File: src/rtl/key_sync_debounce_pkg.sv
// Shared keypad constants for the row input conditioner and its single-channel cell.
// Rows idle high through pull-ups, so a pressed key reads 0.
package key_sync_debounce_pkg;

  localparam int KP_ROWS             = 4;
  localparam int KP_COLS             = 4;
  localparam int KP_DEBOUNCE_DEFAULT = 3;
  localparam int KP_SYNC_DEFAULT     = 2;
  localparam logic [KP_ROWS-1:0] KP_ROW_IDLE = 4'b1111;

  // Counter must be able to hold 0..DEBOUNCE_CNT without wrapping.
  function automatic int cntWidth(input int debounceCnt);
    return (debounceCnt < 1) ? 1 : $clog2(debounceCnt + 1);
  endfunction

endpackage

File: src/rtl/key_sync_debounce_cell.sv
// One keypad row: synchronizer chain, debounce counter, registered q/qbar and rise/fall pulses.
// pulseNext_o exposes next-cycle pulse state so the top can register 'changed' alongside the pulses.
module key_debounce_cell
  import key_sync_debounce_pkg::*;
#(
  parameter int   SYNC_STAGES  = KP_SYNC_DEFAULT,
  parameter int   DEBOUNCE_CNT = KP_DEBOUNCE_DEFAULT,
  parameter logic RESET_VAL    = 1'b1
) (
  input  logic clk,
  input  logic rst,
  input  logic enable,
  input  logic d_i,
  output logic q_o,
  output logic qbar_o,
  output logic rise_o,
  output logic fall_o,
  output logic pulseNext_o
);

  localparam int CNT_W = cntWidth(DEBOUNCE_CNT);
  localparam logic [CNT_W-1:0] CNT_LAST = CNT_W'(DEBOUNCE_CNT - 1);

  logic [SYNC_STAGES-1:0] syncQ, syncD;
  logic [CNT_W-1:0]       cntQ, cntD;
  logic levelQ, levelD, levelBarQ, levelBarD;
  logic riseQ, riseD, fallQ, fallD;
  logic syncOut;

  assign syncOut = syncQ[SYNC_STAGES-1];

  // The chain shifts every clock; only the counter and level wait for the sample tick.
  always_comb begin
    syncD     = {syncQ[SYNC_STAGES-2:0], d_i};
    cntD      = cntQ;
    levelD    = levelQ;
    levelBarD = levelBarQ;
    riseD     = 1'b0;
    fallD     = 1'b0;
    if (enable) begin
      if (syncOut == levelQ) begin
        cntD = '0;
      end else if (cntQ == CNT_LAST) begin
        levelD    = syncOut;
        levelBarD = ~syncOut;
        cntD      = '0;
        riseD     = syncOut;
        fallD     = ~syncOut;
      end else begin
        cntD = cntQ + CNT_W'(1);
      end
    end
  end

  always_ff @(posedge clk) begin
    if (!rst) begin
      syncQ     <= {SYNC_STAGES{RESET_VAL}};
      cntQ      <= '0;
      levelQ    <= RESET_VAL;
      levelBarQ <= ~RESET_VAL;
      riseQ     <= 1'b0;
      fallQ     <= 1'b0;
    end else begin
      syncQ     <= syncD;
      cntQ      <= cntD;
      levelQ    <= levelD;
      levelBarQ <= levelBarD;
      riseQ     <= riseD;
      fallQ     <= fallD;
    end
  end

  assign q_o         = levelQ;
  assign qbar_o      = levelBarQ;
  assign rise_o      = riseQ;
  assign fall_o      = fallQ;
  assign pulseNext_o = riseD | fallD;

endmodule

File: src/rtl/key_sync_debounce.sv
// Multi-channel keypad row conditioner: WIDTH independent debounce cells
// plus a single registered 'changed' flag covering all channel pulses.
module key_sync_debounce
  import key_sync_debounce_pkg::*;
#(
  parameter int               WIDTH        = KP_ROWS,
  parameter int               SYNC_STAGES  = KP_SYNC_DEFAULT,
  parameter int               DEBOUNCE_CNT = KP_DEBOUNCE_DEFAULT,
  parameter logic [WIDTH-1:0] RESET_VAL    = WIDTH'(KP_ROW_IDLE)
) (
  input  logic             clk,
  input  logic             rst,
  input  logic             enable,
  input  logic [WIDTH-1:0] d,
  output logic [WIDTH-1:0] q,
  output logic [WIDTH-1:0] qbar,
  output logic [WIDTH-1:0] rise,
  output logic [WIDTH-1:0] fall,
  output logic             changed
);

  logic [WIDTH-1:0] pulseNext;
  logic             changedQ;

  for (genvar i = 0; i < WIDTH; i++) begin : gCell
    key_debounce_cell #(
      .SYNC_STAGES (SYNC_STAGES),
      .DEBOUNCE_CNT(DEBOUNCE_CNT),
      .RESET_VAL   (RESET_VAL[i])
    ) uCell (
      .clk        (clk),
      .rst        (rst),
      .enable     (enable),
      .d_i        (d[i]),
      .q_o        (q[i]),
      .qbar_o     (qbar[i]),
      .rise_o     (rise[i]),
      .fall_o     (fall[i]),
      .pulseNext_o(pulseNext[i])
    );
  end

  // Built from the cells' next-state pulses so it lands in the same cycle as rise/fall.
  always_ff @(posedge clk) begin
    if (!rst) begin
      changedQ <= 1'b0;
    end else begin
      changedQ <= |pulseNext;
    end
  end

  assign changed = changedQ;

endmodule

File: config.mk
export PLATFORM = asap7
export DESIGN_NAME = key_sync_debounce
export DESIGN_NICKNAME = d
export VERILOG_FILES = /design/src/rtl/key_sync_debounce_pkg.sv /design/src/rtl/key_sync_debounce_cell.sv /design/src/rtl/key_sync_debounce.sv
export SDC_FILE = /design/constraint.sdc
export NUM_CORES = 1
export LEC_CHECK = 0
export BUFFER_PORTS_ARGS = -buffer_cell BUFx2_ASAP7_75t_R
export CAP_MARGIN = 20
export CORE_MARGIN = 1
export CORE_UTILIZATION = 57
export CORNER = TC
export DETAILED_ROUTE_END_ITERATION = 7
export PLACE_DENSITY_LB_ADDON = 0.2
export SLEW_MARGIN = 15
export SYNTH_ARGS = -nofsm -noshare
export SYNTH_HDL_FRONTEND = slang
export SYNTH_SLANG_ARGS = --single-unit
File: constraint.sdc
# times in ps, capacitances in fF
create_clock -name clk -period 204 [get_ports clk]
set_input_delay 30.6 -clock clk [delete_from_list [all_inputs] [get_ports clk]]
set_output_delay 30.6 -clock clk [all_outputs]
set_load 2 [all_outputs]
# Yosys cells after proc, flatten, opt, wreduce, memory -nomap -nowiden
# Cells that the tools add are included.
# totals
ff_bits	33
# classes
addsub	4
n_eq_ne	8
n_mux	32
bitwise	12
n_reduce_logical	5
# ops
operator	n
1-bit 2-to-1 mux	24
2-bit 2-to-1 mux	8
3-bit AND reduction	4
2-bit by 1-bit adder with 2-bit output (second input constant)	4
2-bit equality test (second input constant)	4
1-bit inverter	8
1-bit equality test	4
1-bit bitwise OR	4
4-bit OR reduction	1

# Depth between registers and ports, before layout
# Gate-level depths: netlist (run 1).
# logic_depth
word_depth	6
depth_mapped	4
ltp_nobuf	3

# Cells and area by module
# Synthesis (run 1) repeated with hierarchy kept, for this count alone.
# unflattened
hier_cells	164
hier_area_um2	21.695
# modules_own_cells
module	instances	cells_each	area_per_inst_um2	seq_area_each_um2
key_debounce_cell	4	40	5.278	2.333
key_sync_debounce	1	4	0.583	0.292

# Worst setup path before layout (run 1)
# No wires, ideal clock.
# synth_timing
path_type	register to register
from	register gCell[2].uCell.cntQ[1]
to	register gCell[2].uCell.levelBarQ
arrival_time_ps	162.4
slack_ps	21.9
path_stages_with_launch	4
n_path_buf	0
synth_period_minus_slack_ps	182.1
cell_sequence	DFFHQNx1 INVx1 AND5x1 OA31x2
# synth_between
elab_chain_cells	2
# synth_lines
item	line_no	rtl
from (decl)	key_sync_debounce_cell.sv:25	logic [CNT_W-1:0] cntQ, cntD;
from (signal assigned)	key_sync_debounce_cell.sv:65	cntQ <= cntD;
2-bit equality test	key_sync_debounce_cell.sv:43	end else if (cntQ == CNT_LAST) begin
3-bit AND reduction (no source line)	-	
to (signal assigned)	key_sync_debounce_cell.sv:60	levelBarQ <= ~RESET_VAL;
to (signal assigned)	key_sync_debounce_cell.sv:67	levelBarQ <= levelBarD;
to (decl)	key_sync_debounce_cell.sv:26	logic levelQ, levelD, levelBarQ, levelBarD;
# No other way between the ends.
# A chain may end at the register's enable or synchronous reset.

# Worst setup path in the final report (run 1)
# layout_timing
from	register gCell[0].uCell.levelQ
to	output port q[0]
# layout_lines
item	line_no	rtl
from (decl)	key_sync_debounce_cell.sv:26	
from (signal assigned)	key_sync_debounce_cell.sv:66	levelQ <= levelD;
to (decl)	key_sync_debounce.sv:15	output logic [WIDTH-1:0] q,
# No word-level cell between the ends.

==> results.yml, run 1 <==
clock_network:
  cts_resized: 0
  cts.sinks: 33
  cts_buffer_depth: 2
  cts_root_buffer: "BUFx2"
  numCtsBuffers: 5
  path_clk_slew_ps: 30
  tritoncts: "built"
  clock_latency_ps: 50
  cts_htree_levels: 2
logic_synthesis:
  ys_seq_elements: 33
  synth_area_um2: 22.0
  yosysWarnings: 1
  synth.distinct_cells: 23
  syn-instance-count: 170
  avgSynthCellArea_um2: 0.129
  syn-num-nets: 177
  yosysSeqAreaShare_pct: 43.8
power_and_ir_drop:
  p_leak_nw: 24.5
  p_comb_share_pct: 8.4
  p_sw_share_pct: 23.7
  switchingPower_mw: 0.0760
  ir_drop_mv: 3.40
  power_density_nw_per_um2: 12600
  intPower_mw: 0.245
  seqPwrFrac_pct: 61.0
  p_clk_share_pct: 30.7
min_path:
  hold_depth: 2
  hp-class: "primary input to flip-flop"
timing:
  slew_viol_final: 0
  rsz0062_at_grt: "false"
  worst_slew_pin_slew_ps: 62.2
  max_freq_mhz: 5120
  hold_viol_final: 0
  fin_tns_setup_ps: 0
  period_needed_ps: 195
  max_slew_margin_pct: 80.6
  fin_skew_ps: 3.93
  finalSetupViolCount: 0
  fin_crit_sh_pct: 95.8
critical_path:
  endpoint_kind: "output port"
  critPathTopFamily: "flip-flops"
  cp_cell_sequence: "INVx2, BUFx2"
  critPathKind: "flip-flop to output port"
  crit_path_start_kind: "flip-flop"
  path_depth: 2
  rr_worst_depth: 4
  rrSetupSlack_ps: 16
  cpPeakStageDelay_ps: 68
  cp.buffers_inverters: 2
  slowest_stage: "DFFHQNx1"
  worstPathMaxFanout: 5
  cp_data_arrival_time_ps: 165
  critPathRequiredTime_ps: 173
floorplan:
  start_util_pct: 60.0
  die_w_um: 8.21
  die_y_um: 8.21
  rows: 22
  ios: 24
  coreArea_um2: 36.6
  die-area_um2: 67.3
placement:
  dp_cells: 230
  hpwl_um: 244
  io_buffers: 23
  gp_congestion: 0.470
run:
  maxCapViolCount: 0
global_routing:
  grt_pass1_wl_um: 545
  overflow: 0
  grt_use_total_pct: 6.44
  grt_pass1_vias: 1336
  grt_max_degree: 15
route:
  drc: 0
  drtAntennaViolNets: 0
  drt_pass1_iterations: 2
  routed_wl_um: 326
  initialDrtViolationCount: 16
  via_per_inst: 5.86
  wl_per_cell_um: 1.35
  vias: 1417
cells_and_area:
  nets: 205
  final_cell_mix: "33 x DFFHQNx1, 33 x BUFx2, 27 x INVx1, 15 x OA21x2, 14 x AND4x1"
  n_antenna_cell: 0
  nFillCells: 185
  drive_above_1_share_pct: 46.0
  multi_input_area_um2: 9.37
  syn_to_final_growth_pct: 16.1
  layoutNonFillerInstCount: 242
  register_area_um2: 9.62
status:
  status: "complete, no violations"
-- cell families (layout without fill, tap and decap cells) --
logic type	Yosys count	count (layout)	share of synthesized area, %
AOI/OAI and AO/OA	30	30	17.5
xor gates and xnor gates	4	4	2.99
buffers and inverters	51	79	13.5
DFF	33	33	43.8
and+or+nand+nor	52	52	22.2
-- power groups by stage --
stage | logic [mW] | registers, mW | clock network, mW
3_3_place_gp | 0.0252 | 0.204 | 0
3_5_place_dp | 0.0256 | 0.204 | 0
4_1_cts | 0.0269 | 0.195 | 0.101
2_1_floorplan | 0.0184 | 0.204 | 0
6_report | 0.0268 | 0.195 | 0.0984
5_1_grt | 0.0281 | 0.196 | 0.105
-- cell usage after synthesis --
cell type | instances | area share [%]
AO33x2 | 1 | 0.66
XOR2x2 | 3 | 2.2
AND4x2 | 3 | 1.6
INVx1 | 27 | 5.4
AND4x1 | 14 | 6.5
AO21x1 | 7 | 2.8
AND2x2 | 6 | 2.4
OR4x1 | 1 | 0.46
OR3x1 | 3 | 1.2
AND3x1 | 5 | 2.0
OA31x2 | 6 | 6.0
BUFx2 | 18 | 6.0
OR2x2 | 4 | 1.6
XOR2x1 | 1 | 0.80
INVx2 | 4 | 1.1
AO31x2 | 1 | 1.1
OA21x2 | 15 | 7.0
AND5x1 | 1 | 0.53
NOR2x1 | 8 | 3.2
BUFx6f | 1 | 0.66
DFFHQNx1 | 33 | 44
BUFx3 | 1 | 0.40
NAND2x1 | 7 | 2.8
-- state kept, by name, indices dropped and copies added, names as in the netlist --
| signal | flops |
|---|---|
| gCell.uCell.q_o | 4 |
| changed | 1 |
| gCell.uCell.rise_o | 4 |
| gCell.uCell.fall_o | 4 |
| gCell.uCell.cntQ | 8 |
| gCell.uCell.syncQ | 8 |
| gCell.uCell.qbar_o | 4 |
-- area by class of cell --
cell class | count | area share (%)
flip-flops and latches | 33 | 37.7
multi-input cells | 86 | 36.8
repair buffers | 41 | 12.8
well taps | 44 | 5.03
inverters | 31 | 5.55
clock buffers | 7 | 2.17
-- worst reg2reg max path, delay by kind of cell, from the launching register on --
kind | cells | stage delay, ps
XOR/XNOR | 1 | 25
AND/OR/NAND/NOR | 1 | 35
AO/OA/AOI/OAI | 1 | 29
flip-flops | 1 | 62
buffers and inverters | 1 | 25
-- through the flow --
step	worst slack, ps	hold WS, ps	cell area (µm²)	util, %	power [mW]
2_1_floorplan	21.9	40.7	22.0	-	0.223
3_5_place_dp	10.8	47.2	24.6	67.2	0.229
3_3_place_gp	13.9	46.8	24.6	67.2	0.229
4_1_cts	3.84	14.1	25.4	69.5	0.323
5_1_grt	1.94	12.2	25.5	69.7	0.329
6_report	8.55	15.4	25.5	69.7	0.321
-- path summary, 6_finish.rpt --
| kind | from | to |
|---|---|---|
| max reg2reg | gCell[2].uCell.q_o | changed |
| min reg2reg | gCell[0].uCell.syncQ[0] | gCell[0].uCell.syncQ[1] |
| max | gCell[0].uCell.q_o | q[0] |
| min | rst | gCell[0].uCell.cntQ[1] |
-- timing repair --
item	4_1_cts	5_1_grt
setup endpoints to repair	0	1
setup buffers	0	1
hold endpoints to repair	4	0
hold buffers	4	0
-- metal layers --
| metal | wire, µm | up-vias | part of all wire, % | track usage [%] |
|---|---|---|---|---|
| M1 | - | 598 | - | - |
| M6 | 0 | 0 | 0 | 0 |
| M3 | 165 | 52 | 51 | 13.0 |
| M4 | 22 | 19 | 6.7 | 2.64 |
| M7 | 0 | - | 0 | 0 |
| M5 | 16 | 0 | 4.9 | 3.61 |
| M2 | 122 | 748 | 37 | 12.4 |
Note: power is estimated with default switching activity, not from simulation.
==> inputs of run 2 (changes only) <==
- ABC_AREA: default -> 1
- CORE_ASPECT_RATIO: default -> 0.5
==> results.yml, run 2 <==
timing:
  finalSetupViolCount: 0
  fin_tns_setup_ps: 0
  setup_ws_ps: 11.8
  worst_slew_pin_slew_ps: 80.7
  hold_viol_final: 0
  period_needed_ps: 192
  rsz0062_at_grt: "false"
  fin_crit_sh_pct: 94.2
  slew_viol_final: 0
  fin_skew_ps: 4.87
  max_slew_margin_pct: 74.8
  timing.hold.ws_ps: 13.0
  max_freq_mhz: 5200
logic_synthesis:
  synthTopCellsByArea: "DFFHQNx1 42%, NAND2x1 9.6%, INVx1 5.8%, BUFx2 5.4%, NOR2x1 5.4%"
  synth_ff_type: "DFFHQNx1"
  yosys.area.top_type: "DFFHQNx1"
  async_flop_share_pct: 0
  avgSynthCellArea_um2: 0.128
  synth_common_cells: "33 x DFFHQNx1, 30 x INVx1, 25 x NAND2x1, 17 x BUFx2, 14 x NOR2x1"
  syn-num-nets: 185
  syn-instance-count: 178
  yosysMostFrequentCell: "DFFHQNx1"
  synth_area_um2: 22.8
  ys_seq_elements: 33
  netlist.area_leader.share_pct: 42.3
  yosysWarnings: 1
  synth.distinct_cells: 23
  yosysSeqAreaShare_pct: 42.3
power_and_ir_drop:
  ir_drop_mv: 3.67
  intPower_mw: 0.271
  power_density_nw_per_um2: 14400
  switchingPower_mw: 0.0888
  p_comb_share_pct: 9.2
  seqPwrFrac_pct: 54.9
  p_clk_share_pct: 35.8
  p_sw_share_pct: 24.7
  p_leak_nw: 22.1
clock_network:
  cts.sinks: 33
  tritoncts: "built"
  cts_root_buffer: "BUFx2"
  numCtsBuffers: 5
  cts_buffer_depth: 2
  cts_setup_buffers: 0
  clock_latency_ps: 52
  cts_htree_levels: 2
  path_clk_slew_ps: 33
min_path:
  hp-class: "primary input to flip-flop"
  min_to: "gCell[0].uCell.cntQ[0]"
  hold_depth: 3
  hold_path.startpoint: "rst"
global_routing:
  grt_max_degree: 17
  grt_pass1_vias: 1241
  overflow: 0
  grt_use_total_pct: 5.81
  grt_pass1_wl_um: 519
route:
  drc: 0
  m4_length_um: 19
  drt_pass1_iterations: 3
  wl_m3_um: 124
  via_per_inst: 5.61
  vias: 1273
  wl_m2_um: 137
  initialDrtViolationCount: 36
  routed_wl_um: 294
  wl_per_cell_um: 1.30
  drtAntennaViolNets: 0
floorplan:
  ios: 24
  die-area_um2: 70.7
  coreArea_um2: 38.5
  start_util_pct: 59.1
  die_y_um: 6.47
  die_w_um: 10.9
  rows: 16
status:
  status: "complete, no violations"
critical_path:
  critPathRequiredTime_ps: 173
  worstPathMaxFanout: 3
  rr_worst_depth: 4
  critPathKind: "flip-flop to output port"
  endpoint_kind: "output port"
  crit_path_start_kind: "flip-flop"
  r2r_end: "changed"
  rrSetupSlack_ps: 21
  r2r-start: "gCell[0].uCell.syncQ[1]"
  cp_data_arrival_time_ps: 162
cells_and_area:
  nets: 201
  layoutNonFillerInstCount: 227
  drive_above_1_share_pct: 34.9
  final_common_cell: "DFFHQNx1"
  final_util_pct: 65.1
  multi_input_area_um2: 9.91
  nFillCells: 211
  register_area_um2: 9.62
  final_cell_mix: "33 x DFFHQNx1, 32 x BUFx2, 30 x INVx1, 25 x NAND2x1, 14 x NOR2x1"
  top_regs: "gCell.uCell.cntQ x8, gCell.uCell.syncQ x8"
  n_antenna_cell: 0
  syn_to_final_growth_pct: 10.1
placement:
  dp_cells: 215
  pre_cts_ws_ps: 15.0
  io_buffers: 23
  gp_congestion: 0.490
  hpwl_um: 218
run:
  maxCapViolCount: 0
run 2: cell count changes in the layout (fill, tap and decap cells not counted), sizes merged, moves of 5 or more:
cell	change
NAND3	+5
AOI21	+10
NOR2	+10
OA31	-6
AO21	-6
AND4	-17
NAND2	+19
BUF	-10
OA21	-8
run 2: layout make-up:
class                   count  area share, %
well taps                  32           3.73
flip-flops and latches     33           38.4
inverters                  33           5.94
multi-input cells          91           39.6
repair buffers             30           9.14
clock buffers               8           3.20
run 2: cell families after synthesis:
group / share of synthesized area, %
AND/OR/NAND/NOR: 28.8
buffers and inverters: 14.2
flip-flops: 42.3
AO/OA/AOI/OAI: 12.0
XOR/XNOR: 2.82
run 2: metrics by stage:
step	instance area [µm²]	power, mW
after floorplan	22.8	0.235
after global placement	24.0	0.237
after detailed placement	24.0	0.238
after CTS	25.0	0.362
after global routing	25.0	0.370
final	25.0	0.360
run 2: what timing repair did:
action,CTS,global route
hold buffers,4,0
gates resized for setup,0,0
hold endpoints to repair,4,0
run 2: power by group through the flow:
| stage | sequential [mW] | clock [mW] | combinational [mW] |
|---|---|---|---|
| 6_report | 0.198 | 0.129 | 0.0332 |
| 5_1_grt | 0.198 | 0.137 | 0.0346 |
| 4_1_cts | 0.198 | 0.131 | 0.0333 |
| 3_5_place_dp | 0.206 | 0 | 0.0320 |
| 3_3_place_gp | 0.206 | 0 | 0.0316 |
| 2_1_floorplan | 0.206 | 0 | 0.0288 |
run 2: worst max path at each step:
stage / end / cells after the start / slack (ps) / startpoint
after CTS: q[1] / 2 / 9 / gCell[1].uCell.q_o
after global placement: gCell[1].uCell.q_o / 5 / 16 / enable
final: q[0] / 2 / 12 / gCell[0].uCell.q_o
after global routing: q[1] / 2 / 2 / gCell[1].uCell.q_o
after detailed placement: gCell[1].uCell.q_o / 5 / 15 / enable
after floorplan: gCell[2].uCell.rise_o / 3 / 25 / gCell[2].uCell.syncQ[1]
run 2: per-layer routing:
layer,vias to the layer above,global-route usage (%),share of wire (%)
M3,37,10.2,42
M2,673,12.6,47
M4,17,3.02,6.5
M5,0,2.97,4.8
M6,0,0,0
M7,-,0,0
M1,546,-,-
run 2: worst max-delay path, cell delays in order, from the launching register on:
cell and delay [ps]:
DFFHQNx1 65, INVx1 20, BUFx2 24
==> inputs of run 3 (changes only) <==
- MAX_ROUTING_LAYER: default -> M5
==> results.yml, run 3 (synthesis gave the netlist of run 2 again) <==
status:
  status: "complete, no violations"
global_routing:
  overflow: 0
  grt_use_total_pct: 7.66
  grt_max_degree: 17
  grt_pass1_wl_um: 520
  grt_pass1_vias: 1257
floorplan:
  start_util_pct: 59.1
  coreArea_um2: 38.5
  die_w_um: 10.9
  die-area_um2: 70.7
  rows: 16
  ios: 24
  die_y_um: 6.47
route:
  drc: 0
  wl_m2_um: 138
  via_per_inst: 5.45
  m4_length_um: 17
  wl_per_cell_um: 1.28
  top_layer_used: "M5"
  drtAntennaViolNets: 0
  drt_pass1_iterations: 4
  initialDrtViolationCount: 13
  wl_m3_um: 121
  vias: 1237
  routed_wl_um: 291
timing:
  rsz0062_at_grt: "false"
  max_slew_margin_pct: 75.2
  slew_viol_final: 0
  fin_crit_sh_pct: 93.6
  fin_tns_setup_ps: 0
  hold_viol_final: 0
  max_freq_mhz: 5240
  worst_slew_pin_slew_ps: 79.5
  fin_skew_ps: 4.96
  finalSetupViolCount: 0
  period_needed_ps: 191
cells_and_area:
  final_util_pct: 65.1
  layoutNonFillerInstCount: 227
  final_common_cell: "DFFHQNx1"
  drive_above_1_share_pct: 34.9
  nets: 201
  top_regs: "gCell.uCell.cntQ x8, gCell.uCell.syncQ x8"
  final_area_um2: 25.0
  syn_to_final_growth_pct: 10.1
  final_cell_mix: "33 x DFFHQNx1, 32 x BUFx2, 30 x INVx1, 25 x NAND2x1, 14 x NOR2x1"
  register_area_um2: 9.62
  multi_input_area_um2: 9.91
  n_antenna_cell: 0
  nFillCells: 206
min_path:
  hp-class: "primary input to flip-flop"
  hold_depth: 3
placement:
  hpwl_um: 213
  dpl-instance-area_um2: 24.0
  gp_congestion: 0.525
  dp_cells: 215
  io_buffers: 23
clock_network:
  cts_resized: 0
  tritoncts: "built"
  path_clk_slew_ps: 32
  clock_latency_ps: 52
  cts_setup_buffers: 0
  cts_buffer_depth: 2
  numCtsBuffers: 5
  cts.sinks: 33
  cts_htree_levels: 2
  postCtsHoldBufs: 4
  cts_root_buffer: "BUFx2"
power_and_ir_drop:
  totalPowerFinal_mw: 0.359
  power_density_nw_per_um2: 14300
  p_leak_nw: 22.1
  ir_drop_mv: 4.21
critical_path:
  endpoint_kind: "output port"
  critPathRequiredTime_ps: 173
  cp_data_arrival_time_ps: 160
  rr_worst_depth: 4
  worstPathMaxFanout: 3
  critPathKind: "flip-flop to output port"
  crit_path_start_kind: "flip-flop"
run:
  maxCapViolCount: 0
-- run 3: cell counts in the layout (fill, tap and decap cells not counted) --
No cell type changed its count.
-- run 3: layer usage --
layer | vias to the layer above | GRT usage, %
M7 | - | -
M6 | 0 | -
M5 | 0 | 3.09
M4 | 17 | 2.74
M3 | 41 | 10.3
M2 | 633 | 12.9
M1 | 546 | -
-- run 3: metrics by stage --
stage | worst slack [ps] | hold slack (ps)
6_report | 13.1 | 13.8
5_1_grt | 3.90 | 8.44
4_1_cts | 10.8 | 12.1
3_5_place_dp | 14.6 | 46.0
3_3_place_gp | 16.4 | 45.9
2_1_floorplan | 25.3 | 41.3
-- run 3: power by group --
part | internal, mW | switching [mW] | total (mW)
Clock | 0.0630 | 0.0650 | 0.128
Sequential | 0.194 | 0.00335 | 0.198
Combinational | 0.0135 | 0.0197 | 0.0332
Total | 0.271 | 0.0880 | 0.359
-- run 3: path summary, 6_finish.rpt --
| kind | start | to | slack (ps) |
|---|---|---|---|
| max reg2reg | gCell[3].uCell.syncQ[1] | gCell[3].uCell.qbar_o | 22 |
| min reg2reg | gCell[3].uCell.syncQ[0] | gCell[3].uCell.syncQ[1] | 41 |
| min | d[1] | gCell[1].uCell.syncQ[0] | 14 |
| max | gCell[0].uCell.q_o | q[0] | 13 |
-- run 3: critical path, cell delays in order, from the launching register on --
cell and delay, ps:
DFFHQNx1 64, INVx1 19, BUFx2 24
-- run 3: final cells by class --
type	instances	share of cell area (%)
clock buffers	8	3.20
well taps	32	3.73
flip-flops and latches	33	38.4
repair buffers	30	9.14
multi-input cells	91	39.6
inverters	33	5.94
